<file path="src/rtl/rs232_txb_cfg_pkg.sv">
// rtl/rs232_txb_cfg_pkg.sv - shared FSM encodings and bit-period helper for rs232_txb_cfg
package rs232_txb_cfg_pkg;

    localparam logic [2:0] ST_IDLE   = 3'd0;
    localparam logic [2:0] ST_START  = 3'd1;
    localparam logic [2:0] ST_DATA   = 3'd2;
    localparam logic [2:0] ST_PARITY = 3'd3;
    localparam logic [2:0] ST_STOP   = 3'd4;

    function automatic int bit_cycles(input int clk_hz, input int baud);
        return clk_hz / baud;
    endfunction

endpackage

</file>
<file path="src/rtl/rs232_txb_cfg_fifo.sv">
// rtl/rs232_txb_cfg_fifo.sv - synchronous fifo with fill count, any depth >= 2
module rs232_txb_cfg_fifo #(
    parameter int num_slots = 63,
    parameter int width     = 8
) (
    input  logic                           clk,
    input  logic                           rst_n,
    input  logic                           push,
    input  logic [width-1:0]               wr_data,
    input  logic                           pop,
    output logic [width-1:0]               rd_data,
    output logic                           empty,
    output logic                           full,
    output logic [$clog2(num_slots+1)-1:0] count
);
    localparam int CW = $clog2(num_slots + 1);
    localparam int PW = $clog2(num_slots);

    logic [width-1:0] mem [num_slots];
    logic [PW-1:0]    wr_ptr;
    logic [PW-1:0]    rd_ptr;
    logic             do_push;
    logic             do_pop;

    // A push while full is dropped even when a pop frees a slot this cycle.
    assign do_push = push & ~full;
    assign do_pop  = pop & ~empty;
    assign empty   = (count == '0);
    assign full    = (count == CW'(num_slots));
    assign rd_data = mem[rd_ptr];

    always_ff @(posedge clk) begin
        if (do_push) begin
            mem[wr_ptr] <= wr_data;
        end
    end

    always_ff @(posedge clk) begin
        if (!rst_n) begin
            wr_ptr <= '0;
            rd_ptr <= '0;
            count  <= '0;
        end else begin
            if (do_push) begin
                wr_ptr <= (wr_ptr == PW'(num_slots - 1)) ? '0 : wr_ptr + PW'(1);
            end
            if (do_pop) begin
                rd_ptr <= (rd_ptr == PW'(num_slots - 1)) ? '0 : rd_ptr + PW'(1);
            end
            case ({do_push, do_pop})
                2'b10:   count <= count + CW'(1);
                2'b01:   count <= count - CW'(1);
                default: count <= count;
            endcase
        end
    end

endmodule

</file>
<file path="src/rtl/rs232_txb_cfg.sv">
// rtl/rs232_txb_cfg.sv - buffered RS232 transmitter with run-time rate, parity and stop config
module rs232_txb_cfg
    import rs232_txb_cfg_pkg::*;
#(
    parameter int clock_freq = 50000000,
    parameter int baud_slow  = 19200,
    parameter int baud_fast  = 115200,
    parameter int num_slots  = 63,
    parameter int data_bits  = 8
) (
    input  logic                           clk,
    input  logic                           rst_n,
    input  logic                           fsel,
    input  logic                           par_en,
    input  logic                           par_odd,
    input  logic                           stop2,
    input  logic                           wr,
    input  logic [7:0]                     data_in,
    output logic                           empty,
    output logic                           full,
    output logic [$clog2(num_slots+1)-1:0] count,
    output logic                           busy,
    output logic                           txd
);
    localparam int PER_FAST = bit_cycles(clock_freq, baud_fast);
    localparam int PER_SLOW = bit_cycles(clock_freq, baud_slow);
    localparam int PER_MAX  = (PER_FAST > PER_SLOW) ? PER_FAST : PER_SLOW;
    localparam int TW       = $clog2(PER_MAX + 1);
    localparam logic [7:0] DMASK = 8'hFF >> (8 - data_bits);

    logic [2:0]    state;
    logic [TW-1:0] timer;
    logic [2:0]    bit_idx;
    logic          stop_idx;
    logic [7:0]    shift;
    logic          fsel_q;
    logic          par_en_q;
    logic          par_bit_q;
    logic          stop2_q;
    logic          txd_q;
    logic          txd_next;
    logic [7:0]    fifo_out;
    logic          bit_end;
    logic          last_stop;
    logic          load;

    rs232_txb_cfg_fifo #(
        .num_slots (num_slots),
        .width     (8)
    ) u_fifo (
        .clk     (clk),
        .rst_n   (rst_n),
        .push    (wr),
        .wr_data (data_in),
        .pop     (load),
        .rd_data (fifo_out),
        .empty   (empty),
        .full    (full),
        .count   (count)
    );

    assign bit_end   = (timer == (fsel_q ? TW'(PER_FAST - 1) : TW'(PER_SLOW - 1)));
    assign last_stop = (state == ST_STOP) && bit_end && (stop_idx == stop2_q);
    // Loading straight out of the final stop bit keeps back-to-back frames gapless.
    assign load      = ~empty && ((state == ST_IDLE) || last_stop);
    assign busy      = ~empty | (state != ST_IDLE);
    assign txd       = txd_q;

    always_comb begin
        txd_next = 1'b1;
        case (state)
            ST_START:  txd_next = 1'b0;
            ST_DATA:   txd_next = shift[0];
            ST_PARITY: txd_next = par_bit_q;
            default:   txd_next = 1'b1;
        endcase
    end

    always_ff @(posedge clk) begin
        if (!rst_n) begin
            state     <= ST_IDLE;
            timer     <= '0;
            bit_idx   <= '0;
            stop_idx  <= 1'b0;
            shift     <= '0;
            fsel_q    <= 1'b0;
            par_en_q  <= 1'b0;
            par_bit_q <= 1'b0;
            stop2_q   <= 1'b0;
            txd_q     <= 1'b1;
        end else begin
            txd_q <= txd_next;
            if (load) begin
                state     <= ST_START;
                timer     <= '0;
                bit_idx   <= '0;
                stop_idx  <= 1'b0;
                shift     <= fifo_out & DMASK;
                fsel_q    <= fsel;
                par_en_q  <= par_en;
                par_bit_q <= (^(fifo_out & DMASK)) ^ par_odd;
                stop2_q   <= stop2;
            end else if (state != ST_IDLE) begin
                if (bit_end) begin
                    timer <= '0;
                    case (state)
                        ST_START: begin
                            state   <= ST_DATA;
                            bit_idx <= '0;
                        end
                        ST_DATA: begin
                            shift <= shift >> 1;
                            if (bit_idx == 3'(data_bits - 1)) begin
                                state    <= par_en_q ? ST_PARITY : ST_STOP;
                                stop_idx <= 1'b0;
                            end else begin
                                bit_idx <= bit_idx + 3'd1;
                            end
                        end
                        ST_PARITY: begin
                            state    <= ST_STOP;
                            stop_idx <= 1'b0;
                        end
                        ST_STOP: begin
                            if (last_stop) begin
                                state <= ST_IDLE;
                            end else begin
                                stop_idx <= 1'b1;
                            end
                        end
                        default: state <= ST_IDLE;
                    endcase
                end else begin
                    timer <= timer + TW'(1);
                end
            end
        end
    end

endmodule

</file>
<file path="config.mk">
export PLATFORM = asap7
export DESIGN_NAME = rs232_txb_cfg
export DESIGN_NICKNAME = d
export VERILOG_FILES = /design/src/rtl/rs232_txb_cfg_pkg.sv /design/src/rtl/rs232_txb_cfg_fifo.sv /design/src/rtl/rs232_txb_cfg.sv
export SDC_FILE = /design/constraint.sdc
export NUM_CORES = 1
export LEC_CHECK = 0
export BUFFER_PORTS_ARGS = -buffer_cell BUFx2_ASAP7_75t_R
export CAP_MARGIN = 10
export CORE_MARGIN = 1
export CORE_UTILIZATION = 40
export CORNER = BC
export DETAILED_ROUTE_END_ITERATION = 12
export HOLD_SLACK_MARGIN = 6.0
export PLACE_DENSITY_LB_ADDON = 0.15
export SKIP_LAST_GASP = 1
export SLEW_MARGIN = 20
export SYNTH_ARGS = -nofsm -noshare
export SYNTH_HDL_FRONTEND = slang
export SYNTH_SLANG_ARGS = --single-unit
</file>
<file path="constraint.sdc">
# times in ps, capacitances in fF
create_clock -name clk -period 327 [get_ports clk]
set_input_delay 49.05 -clock clk [delete_from_list [all_inputs] [get_ports clk]]
set_output_delay 49.05 -clock clk [all_outputs]
set_load 1 [all_outputs]
</file>
**Word level (Yosys, flattened, before mapping)**

Memories as Yosys holds them, arrays and structs flattened. A register that Yosys moved wholly into a read port is not among the register bits.
Cells that the tools add are included.

- RAM bits: 504
- Flip-flop bits (word level): 50
- Input port bits: 15
- Output and inout bits: 10
- Memories kept: 1

- $add $sub $neg: 6
- Reductions and logical operators: 20
- Bitwise gates (word level): 7
- Multiplexer cells: 26
- Eq/ne operators: 18

Memories:

| name | depth | bits a word | read ports | clocked after Yosys merged registers in | write ports | line | RTL |
|---|---|---|---|---|---|---|---|
| u_fifo.mem | 63 | 8 | 1 | 1 | 1 | rs232_txb_cfg_fifo.sv:19 | `logic [width-1:0] mem [num_slots];` |

Operators by type and width:

| cell | count |
|---|---|
| $mux 8 | 4 |
| $mux 12 | 2 |
| $mux 6 | 4 |
| $add 6x1->6 const B | 3 |
| $eq 6x6->1 const B | 3 |
| $add 12x1->12 const B | 1 |
| $eq 12x12->1 | 1 |
| $mux 3 | 4 |
| $pmux 3 s4 | 1 |
| $pmux 6 s2 | 1 |
| $reduce_and 4->1 | 3 |
| $reduce_bool 2->1 | 5 |
| $ne 2x2->1 const B | 4 |
| $reduce_xor 8->1 | 1 |
| $mux 1 | 7 |
| $eq 3x2->1 const B | 2 |
| $eq 3x3->1 const B | 2 |
| $logic_not 6->1 | 1 |
| $ne 3x2->1 const B | 2 |
| $pmux 1 s3 | 2 |
| $pmux 3 s2 | 1 |
| $reduce_bool 3->1 | 2 |
| $sub 6x1->6 const B | 1 |
| $reduce_and 5->1 | 1 |
| other kinds (14) | 19 |

**Depth between registers and ports, before layout**

Gate-level depths: netlist (run 1).

- Word-level depth: 9
- Gate-level depth with buffers: 14
- Depth with buffers taken out: 12

**Hierarchy**

A second synthesis (run 1) with hierarchy kept.

- Cells, all modules: 3021
- Area, all modules: 385.364 µm²

By module, submodules not included:

| module | times used | cells an instance | area an instance (µm²) |
|---|---|---|---|
| rs232_txb_cfg_fifo | 1 | 2812 | 358.828 |
| rs232_txb_cfg | 1 | 209 | 26.536 |

**Least setup slack after synthesis (run 1)**

No wires, ideal clock.

- Kind: flip-flop to flip-flop
- Start: register with a tool-made name
- End: register par_bit_q
- Arrival time: 304.3 ps
- Clock period less this slack: 319.5 ps
- Data required time: 311.8 ps
- Buffers on the path: 3
- Setup slack: 7.5 ps
- Stages on the path, launching flop included: 13
- Cell sequence: DFFHQNx1 -> BUFx3 -> BUFx3 -> BUFx2 -> NAND2x1 -> OA211x2 -> OR5x1 -> AO33x2 -> AO21x1 -> XOR2x2 -> XNOR2x1 -> XNOR2x1 -> OA211x2

RTL lines:

| item | line | RTL |
|---|---|---|
| end signal: assignment | rs232_txb_cfg.sv:101 | `par_bit_q <= (^(fifo_out & DMASK)) ^ par_odd;` |
| end: declaration | rs232_txb_cfg.sv:38 | `logic par_bit_q;` |

==> run_results.csv, run 1 <==
group,metric,value,unit
setup_path,worst-endpoint-arrival,420,ps
place,io_buffers,24,
timing,max_slew_margin,0.4800,
global_routing,grt_pass1_wl,13.77,mm
clocking,insertion_delay,83,ps
setup_path,critPathKind,"reg -> reg",
cells_and_area,drive_above_1_share,0.2383,
cells_and_area,synth_to_final_area_change,6.172,%
cells_and_area,number_of_diodes,0,
synth,post_synth_most_frequent_cells,"DFFHQNx1, AO21x1, NOR2x1",
synth,synth-seq-cells,560,
detailed_routing,routed-via-count,26600,
die,die_width,33.02,um
detailed_routing,drt-initial-drc-count,718,
timing,worstMarginPinSlew,166.4,ps
detailed_routing,ant_nets,0,
synth,syn-mean-instance-area,0.1245,um2
detailed_routing,drc,0,
cells_and_area,design_area,408.6,um2
pwr,static-leakage-power,283.0,nW
worst_hold_path,timing.hold.worst.class,"in -> reg",
clocking,clk_path_buf_depth,3,
die,fp.coreArea,952.4,um2
place,detailed_place_hpwl,6.293,mm
setup_path,cp.required,403,ps
synth,netlist_instances,3091,
die,design.portCount,25,
synth,seq_area_frac_synth,0.4243,
global_routing,grt_max_degree,35,
synth,synth_most_common_cell,"DFFHQNx1",
detailed_routing,drt_pre_antenna_iters,4,
global_routing,gr-usage-all-layers,0.1008,
die,die_area,0.001090,mm2
run_status,violations,"negative setup slack",
synth,netlist_area,384.8,um2
timing,finalCritPeriodShare,1.052,
timing,fmax,2.906,GHz
synth,synth.top_cell.area_share,0.4243,
detailed_routing,vias_per_cell,7.861,
detailed_routing,detail_route.wirelength,9.354,mm
clocking,tritoncts,"built",
run_status,status,"finished with violations",
cells_and_area,fillerInstances,4625,
clocking,maximum_level_of_the_cts_h_tree,1,
global_routing,grt-ovfl-total,0,
timing,hold_viol_final,0,
pwr,vdd_ir_drop_max,6.541,mV
clocking,tritoncts_num_sinks,560,
place,finalWeightedCongestion,0.5822,
clocking,clock_tree_root_buffer_cell,"BUFx8",
timing,minimum_clock_period,344.1,ps
run,max-cap-violations,0,
synth,mapped_nets,3107,
synth,synth_largest_area_cell,"DFFHQNx1",
synth,yosys_most_used_dff,"DFFHQNx1",
clocking,cts_buffers,31,
cells_and_area,multiInputGateArea,189.0,um2
synth,synth.top_cells.by_area,"DFFHQNx1, AO21x1, NOR2x1, NAND2x1, OA211x2",
pwr,power.density,19640,mW/mm2
cells_and_area,layout.area.seq,163.4,um2
setup_path,type_of_destination_of_the_critical_path,"flop",
clocking,clock_pin_slew_on_the_worst_setup_and_hold_paths,18,ps
die,initial_core_utilization,0.4041,
timing,rsz0062_at_grt,"true",
timing,timing.final.setup_violations,1,
pwr,post_route_total_power,8.026,mW
cells_and_area,final_core_util,0.4290,
timing,number_of_slew_limit_violations_in_the_final_report,0,
cells_and_area,nNetsFinal,3089,
place,place_area,391.3,um2
detailed_routing,per_cell_routed_wire_length,2.765,um
synth,ys.warnings.count,1,
timing,worst_slack,-17.10,ps
setup_path,critical_path_source_type,"flop",
die,count_of_standard_cell_rows,114,
timing,fin_worst_hold_slack,14.62,ps
timing,worst_clock_skew,11.04,ps
global_routing,via_count_of_the_first_global_routing_pass,23490,
synth,synth_cell_type_count,36,
die,die_height,33.02,um
synth,synth-async-reset-ratio,0,
setup_path,cp_max_fo,20,
==> metrics by stage <==
stage,setup WS [ps],std cells,setup TNS [ps]
2_1_floorplan,7.520,3091,0
3_3_place_gp,-15.17,3302,-15.17
3_5_place_dp,-12.99,3302,-12.99
4_1_cts,-7.891,3382,-7.891
5_1_grt,-20.89,3383,-26.07
6_report,-17.10,3383,-17.10
==> layout by cell type (no fill, tap or decap), drive strengths merged, types with 4 or more instances in the layout <==
master  Yosys  layout
DFFHQN    560     560
AO21      475     475
NOR2      413     413
NAND2     374     374
INV       274     282
BUF       261     257
OA211     252     252
AND3      110     110
OA21      109     109
OR3        86      86
AND2       43      43
OA33       22      22
OR4        18      18
OR2        18      18
AND4       14      14
XNOR2      13      13
OR5        11      11
OAI21      10      10
AO33        8       8
AOI21       5       5
XOR2        4       4
AOI211      4       4
==> critical path, cell delays in order (launching register included) <==
cell	delay, ps
DFFHQNx3	61
BUFx3	21
BUFx12f	15
BUFx4	30
OA211x2	25
OA33x2	30
AO21x1	19
AO21x1	21
NAND2x2	11
XNOR2x1	19
XNOR2x1	20
XNOR2x1	19
XNOR2x1	17
OA211x2	20
==> layout make-up <==
cell class,instances,area share
Multi-Input combinational cell,1996,0.4627
Sequential cell,560,0.3998
Timing Repair Buffer,210,0.05395
Clock buffer,47,0.03001
Inverter,274,0.02947
Tap cell,286,0.02041
Clock inverter,10,0.003675
==> layer usage <==
| metal | track usage | share of wire | vias up | routed length (um) |
|---|---|---|---|---|
| M1 | - | - | 10250 | - |
| M2 | 0.2601 | 0.44 | 14970 | 4091 |
| M7 | 0 | 0 | - | 0 |
| M4 | 0.01785 | 0.080 | 78 | 748 |
| M5 | 0.01051 | 0.011 | 0 | 105 |
| M3 | 0.2014 | 0.47 | 1295 | 4409 |
| M6 | 0 | 0 | 0 | 0 |
==> power breakdown <==
| group | leakage (nW) | total [mW] | switching (mW) | internal, mW |
|---|---|---|---|---|
| sequential | 75.1 | 2.89 | 0.107 | 2.78 |
| combinational | 195 | 3.07 | 1.46 | 1.62 |
| clock | 13.0 | 2.07 | 0.982 | 1.08 |
==> state kept, by name (all words and copies together), names as in the netlist, 3 cells and up, named ones only <==
register,count
shift,8
u_fifo.rd_ptr,6
bit_idx,3
u_fifo.count,6
u_fifo.wr_ptr,6
state,3
u_fifo.mem,504
timer,12
==> cells by family after synthesis <==
| family | Yosys count | share of synthesized area |
|---|---|---|
| adder cells (fa/ha/maj) | 1 | 0.0005304 |
| buffers and inverters | 535 | 0.08502 |
| XOR/XNOR | 17 | 0.007350 |
| AO/OA/AOI/OAI | 891 | 0.2335 |
| AND/OR/NAND/NOR | 1087 | 0.2493 |
| flip-flops | 560 | 0.4243 |
==> final timing paths <==
check / start / to / slack, ps / cells past startpoint
setup / recovery: flop / par_bit_q / -17 / 13
hold reg to reg: u_fifo.rd_ptr[4] / flop / 41 / 1
hold / removal: data_in[6] / u_fifo.mem[9][6] / 15 / 2
setup reg to reg: flop / par_bit_q / -17 / 13
==> what timing repair did <==
action,CTS,global route
hold buffers,13,0
setup buffers,8,0
gates resized for setup,22,2
cloned,2,1
endpoints found under the setup margin,1,3
pin swaps,4,1
hold endpoints to repair,23,0
Note: power is estimated with default switching activity, not from simulation.
==> run 2, diff against run 1 <==
--- a/config.mk
+++ b/config.mk
@@ -8,7 +8,7 @@
 export BUFFER_PORTS_ARGS = -buffer_cell BUFx2_ASAP7_75t_R
 export CAP_MARGIN = 10
 export CORE_MARGIN = 1
-export CORE_UTILIZATION = 40
+export CORE_UTILIZATION = 45
 export CORNER = BC
 export DETAILED_ROUTE_END_ITERATION = 12
 export HOLD_SLACK_MARGIN = 6.0
==> run 2 against run 1 <==
Sequential share of layout area increased by 0.55 points. Clock power is 4% lower. Wire length down 3.6%. Design area shrank 1.4%. Setup slack better by 3.8 ps. Critical path depth shrank 3. The run still ends with negative setup slack unresolved. First-iteration DRC count down 7.1%. Largest power group unchanged. Largest cell class unchanged. Fmax increased by 1.1%. Count of clock-buffer cells in the layout decreased by 1. Via count is essentially flat. Utilization grew 4.4 points.
==> run_results.csv, run 2 (synthesis results as in run 1) <==
group,metric,value,unit
timing,timing.final.setup_violations,1,
setup_path,worst-endpoint-arrival,410,ps
clocking,insertion_delay,83,ps
timing,worst_slack,-13.28,ps
place,io_buffers,24,
detailed_routing,detail_route.wirelength,9.018,mm
place,finalWeightedCongestion,0.5873,
global_routing,grt_pass1_wl,13.44,mm
global_routing,gr-usage-all-layers,0.1091,
pwr,comb_power_share,0.375,
worst_hold_path,hold_start,"data_in[3]",
clocking,tritoncts_num_sinks,560,
cells_and_area,design_area,403.0,um2
place,place_area,388.5,um2
clocking,clock_tree_root_buffer_cell,"BUFx8",
die,fp.coreArea,851.9,um2
run,max-cap-violations,0,
pwr,static-leakage-power,276.6,nW
die,initial_core_utilization,0.4518,
run_status,violations,"negative setup slack",
cells_and_area,number_of_diodes,0,
pwr,power.density,19350,mW/mm2
detailed_routing,ant_nets,0,
timing,hold_viol_final,0,
run_status,status,"finished with violations",
clocking,tritoncts,"built",
timing,finalCritPeriodShare,1.041,
die,die_height,31.24,um
global_routing,grt-ovfl-total,0,
setup_path,reg2regPathDepth,10,
setup_path,critical_path_source_type,"flop",
clocking,maximum_level_of_the_cts_h_tree,1,
setup_path,cell_with_the_biggest_individual_delay_on_the_critical_path,"DFFHQNx3",
setup_path,type_of_destination_of_the_critical_path,"flop",
cells_and_area,top_register,"u_fifo.mem",
timing,rsz0062_at_grt,"true",
die,count_of_standard_cell_rows,108,
cells_and_area,largest_register_ff_count,504,
clocking,cts_post_setup_buffers_inserted,0,
pwr,switching_power,2.450,mW
setup_path,cp_max_fo,31,
timing,worst_clock_skew,12.10,ps
cells_and_area,most-common-layout-cells,"DFFHQNx1, AO21x1, NOR2x1, NAND2x1, INVx1",
cells_and_area,reg_top3,"u_fifo.mem: 504 flops, timer: 12 flops, shift: 8 flops",
worst_hold_path,hold_path_depth,2,
detailed_routing,drc,0,
pwr,clockPowerShare,0.255,
global_routing,via_count_of_the_first_global_routing_pass,23490,
pwr,vdd_ir_drop_max,7.565,mV
pwr,post_route_total_power,7.798,mW
die,design.portCount,25,
worst_hold_path,capture_endpoint_of_the_worst_hold_path,"u_fifo.mem[39][3]",
timing,max_slew_margin,0.5129,
setup_path,critPathKind,"reg -> reg",
timing,worstMarginPinSlew,155.9,ps
timing,number_of_slew_limit_violations_in_the_final_report,0,
cells_and_area,nNetsFinal,3048,
pwr,internal_power,5.347,mW
cells_and_area,synth_to_final_area_change,4.724,%
setup_path,critical_path.top_delay_family,"compound AO/OA/AOI/OAI gates",
worst_hold_path,timing.hold.worst.class,"in -> reg",
detailed_routing,vias_per_cell,7.992,
setup_path,cp.required,397,ps
setup_path,crit_path_cell_trace,"BUFx3, BUFx6f, OA211x2, OR5x1, AO33x2, AO21x1, XOR2x2, XNOR2x1, XNOR2x1, OA211x2",
cells_and_area,drive_above_1_share,0.2278,
clocking,clock_pin_slew_on_the_worst_setup_and_hold_paths,15,ps
global_routing,grt_max_degree,51,
timing,fmax,2.939,GHz
detailed_routing,routed-via-count,26580,
detailed_routing,per_cell_routed_wire_length,2.711,um
pwr,swShare,0.3142,
pwr,power.share.sequential,0.370,
setup_path,crit_buf_inv,2,
place,detailed_place_hpwl,6.119,mm
setup_path,r2r_slack,-13,ps
detailed_routing,drt-initial-drc-count,667,
setup_path,crit_path_max_incr_delay,54,ps
cells_and_area,layout_commonest_cell,"DFFHQNx1",
die,die_width,31.24,um
clocking,cts_buffers,30,
setup_path,r2r-end,"par_bit_q",
timing,minimum_clock_period,340.3,ps
detailed_routing,drt_pre_antenna_iters,5,
clocking,clk_path_buf_depth,3,
die,die_area,976.1,um2
-- run 2: cell count changes in the layout (fill, tap and decap cells not counted), moves of 2 or more --
cell / previous run / this run
BUFx6f: 44 / 42
INVx3: 5 / 7
BUFx12f: 8 / 5
BUFx2: 42 / 35
BUFx3: 115 / 89
-- run 2: stage by stage --
| stage | TNS, ps | setup WS [ps] | util | instances | hold WS (ps) |
|---|---|---|---|---|---|
| 6_report | -13.28 | -13.28 | 0.4731 | 3326 | 10.37 |
| 5_1_grt | -17.44 | -17.44 | 0.4731 | 3326 | 6.592 |
| 4_1_cts | -8.362 | -8.362 | 0.4730 | 3326 | 6.201 |
| 3_5_place_dp | -15.26 | -15.26 | 0.4560 | 3264 | 41.60 |
| 3_3_place_gp | -16.74 | -16.74 | 0.4560 | 3264 | 41.02 |
| 2_1_floorplan | 0 | 7.520 | - | 3091 | 39.26 |
-- run 2: how the worst max path moves through the flow --
stage / from / endpoint / slack, ps / cells after the start
after floorplan: flop / par_bit_q / 8 / 12
after CTS: flop / par_bit_q / -8 / 13
after detailed placement: flop / par_bit_q / -15 / 11
final: flop / par_bit_q / -13 / 10
after global placement: flop / par_bit_q / -17 / 10
after global routing: flop / par_bit_q / -17 / 13
-- run 2: layer usage --
layer | wire (um) | GRT usage | vias up
M1 | - | - | 10170
M2 | 3855 | 0.2783 | 14980
M3 | 4341 | 0.2253 | 1356
M4 | 726 | 0.01463 | 75
M5 | 94 | 0.01018 | 0
M6 | 0 | 0 | 0
M7 | 0 | 0 | -
-- run 2: layout make-up --
type | count | area [um2]
fill | 4288 | 448.9
clock inverter | 9 | 0.7144
timing repair buffer | 170 | 17.92
tap | 271 | 7.902
sequential | 560 | 163.4
inverter | 274 | 12.06
clock buffer | 46 | 12.07
multi-input combinational | 1996 | 189.0
-- run 2: what timing repair did --
| item | in CTS | in global routing |
|---|---|---|
| hold buffers | 7 | 0 |
| gates resized for setup | 22 | 2 |
| pin swaps | 5 | 2 |
| cloned | 0 | 0 |
| hold endpoints to repair | 23 | 0 |
| setup endpoints to repair | 1 | 1 |
-- run 2: worst register-to-register path, stage delays in order (launching register included) --
cell and delay, ps:
DFFHQNx3 54, BUFx3 25, BUFx6f 20, OA211x2 54, OR5x1 38, AO33x2 33, AO21x1 25, XOR2x2 30
XNOR2x1 18, XNOR2x1 16, OA211x2 19
-- run 2: power by group through the flow --
stage,clock (mW),combinational [mW],sequential [mW]
final,1.99,2.92,2.89
after global routing,2.07,3.03,2.89
after CTS,2.00,2.91,2.89
after detailed placement,0,2.85,2.98
after global placement,0,2.85,2.98
after floorplan,0,2.47,2.95
==> run 3, diff against run 2 <==
--- a/config.mk
+++ b/config.mk
@@ -8,7 +8,7 @@
 export BUFFER_PORTS_ARGS = -buffer_cell BUFx2_ASAP7_75t_R
 export CAP_MARGIN = 10
 export CORE_MARGIN = 1
-export CORE_UTILIZATION = 45
+export CORE_UTILIZATION = 35
 export CORNER = BC
 export DETAILED_ROUTE_END_ITERATION = 12
 export HOLD_SLACK_MARGIN = 6.0
==> run 3 against run 2 <==
The flow still finishes with violations (negative setup slack). Critical path depth rose by 2. Design area rose by 2.2%. Cell count rose by 2.9%. Via count barely moved. Flip-flop and latch count did not move. Fmax fell by 0.13%. Die area rose by 27%. Non-clock buffer count rose by 58. Setup slack got worse by 0.43 ps. Wire length rose by 7.4%. Critical endpoint unchanged. Largest cell class unchanged. Largest power group unchanged.
==> run_results.csv, run 3 (synthesis results as in run 1) <==
group,metric,value,unit
timing,fmax,2.935,GHz
setup_path,cp_max_fo,16,
place,io_buffers,24,
clocking,tritoncts_num_sinks,560,
timing,timing.final.setup_violations,1,
detailed_routing,m2Wirelength,4.320,mm
cells_and_area,synth_to_final_area_change,7.054,%
detailed_routing,drt-initial-drc-count,703,
cells_and_area,layout_commonest_cell,"DFFHQNx1",
detailed_routing,detail_route.wirelength,9.688,mm
cells_and_area,drive_above_1_share,0.2432,
run,max-cap-violations,0,
timing,worst_slack,-13.71,ps
timing,worst_clock_skew,11.38,ps
global_routing,gr-usage-all-layers,0.09247,
global_routing,grt_pass1_wl,14.25,mm
detailed_routing,wl_m3,4.571,mm
clocking,maximum_level_of_the_cts_h_tree,1,
worst_hold_path,timing.hold.worst.class,"in -> reg",
pwr,static-leakage-power,286.9,nW
global_routing,via_count_of_the_first_global_routing_pass,23650,
die,fp.coreArea,0.001090,mm2
cells_and_area,top_register,"u_fifo.mem",
setup_path,critical_path_source_type,"flop",
timing,max_slew_margin,0.5447,
place,detailed_place_hpwl,6.513,mm
place,pre_cts_ws,-17.96,ps
pwr,power.density,19680,mW/mm2
timing,totalNegativeSetupSlack,-13.71,ps
run_status,violations,"negative setup slack",
run_status,status,"finished with violations",
detailed_routing,drt_pre_antenna_iters,4,
timing,minimum_clock_period,340.7,ps
global_routing,grt_max_degree,64,
detailed_routing,dr_wl_m4,654,um
clocking,clk_path_buf_depth,3,
detailed_routing,drc,0,
place,finalWeightedCongestion,0.5832,
timing,number_of_slew_limit_violations_in_the_final_report,0,
global_routing,grt-ovfl-total,0,
cells_and_area,nNetsFinal,3108,
cells_and_area,reg_top3,"u_fifo.mem: 504 flops, timer: 12 flops, shift: 8 flops",
cells_and_area,largest_register_ff_count,504,
timing,worstMarginPinSlew,145.7,ps
detailed_routing,ant_nets,0,
setup_path,worst-endpoint-arrival,409,ps
clocking,cts_buffers,31,
timing,hold_viol_final,0,
detailed_routing,vias_per_cell,7.772,
timing,finalCritPeriodShare,1.042,
die,die_area,0.001236,mm2
timing,fin_worst_hold_slack,17.18,ps
die,die_width,35.16,um
cells_and_area,number_of_diodes,0,
clocking,clock_pin_slew_on_the_worst_setup_and_hold_paths,15,ps
cells_and_area,most-common-layout-cells,"DFFHQNx1, AO21x1, NOR2x1, NAND2x1, INVx1",
pwr,vdd_ir_drop_max,7.254,mV
detailed_routing,per_cell_routed_wire_length,2.830,um
setup_path,critPathKind,"reg -> reg",
timing,rsz0062_at_grt,"true",
setup_path,cp.required,395,ps
clocking,clock_tree_root_buffer_cell,"BUFx8",
die,design.portCount,25,
die,initial_core_utilization,0.3529,
setup_path,type_of_destination_of_the_critical_path,"flop",
detailed_routing,routed-via-count,26610,
clocking,insertion_delay,85,ps
die,count_of_standard_cell_rows,122,
clocking,tritoncts,"built",
die,die_height,35.16,um
run 3: final timing paths:
| path | from | to | slack, ps | depth (start not counted) |
|---|---|---|---|---|
| max | flop | par_bit_q | -14 | 12 |
| max reg2reg | flop | par_bit_q | -14 | 12 |
| min | par_en | par_en_q | 17 | 4 |
| min reg2reg | u_fifo.rd_ptr[3] | flop | 42 | 1 |
run 3: final cells by class:
| class | instances | area, um2 |
|---|---|---|
| Clock buffer | 50 | 12.64 |
| Clock inverter | 8 | 1.152 |
| Fill cell | 5213 | 678.4 |
| Inverter | 274 | 12.06 |
| Multi-Input combinational cell | 1997 | 189.2 |
| Sequential cell | 560 | 163.4 |
| Tap cell | 306 | 8.923 |
| Timing Repair Buffer | 228 | 24.67 |
run 3: timing repair:
item,4_1_cts,5_1_grt
setup buffers,12,3
endpoints found under the hold margin,24,0
gates cloned,3,0
pin swaps,7,8
endpoints found under the setup margin,1,1
gates resized for setup,34,10
hold buffers,12,0
run 3: worst max-delay path: stages (launching register included):
cell and delay, ps:
DFFHQNx3 57, BUFx6f 20, BUFx6f 17, OA211x2 34
OR3x1 22, OA21x2 16, AO221x1 23, OA211x2 27
AO32x1 30, XNOR2x1 15, XNOR2x1 19, XNOR2x1 18
OA211x2 19
run 3: metal layers:
layer | global-route usage | vias up | part of all wire
M1 | - | 10290 | -
M2 | 0.2375 | 15020 | 0.45
M3 | 0.1849 | 1209 | 0.47
M4 | 0.01453 | 90 | 0.068
M5 | 0.01185 | 0 | 0.015
M6 | 0 | 0 | 0
M7 | 0 | - | 0
run 3: power breakdown:
group / internal, mW / switching [mW]
Clock: 1.10 / 0.964
Combinational: 1.68 / 1.47
Sequential: 2.78 / 0.102
run 3: stage by stage:
| stage | utilization | cells | area (um2) | power, mW |
|---|---|---|---|---|
| after floorplan | - | 3091 | 384.8 | 5.426 |
| after global routing | 0.3778 | 3423 | 412.0 | 8.329 |
| after detailed placement | 0.3603 | 3335 | 392.8 | 5.917 |
| after CTS | 0.3770 | 3420 | 411.1 | 8.101 |
| after global placement | 0.3603 | 3335 | 392.8 | 5.920 |
| final | 0.3778 | 3423 | 412.0 | 8.106 |
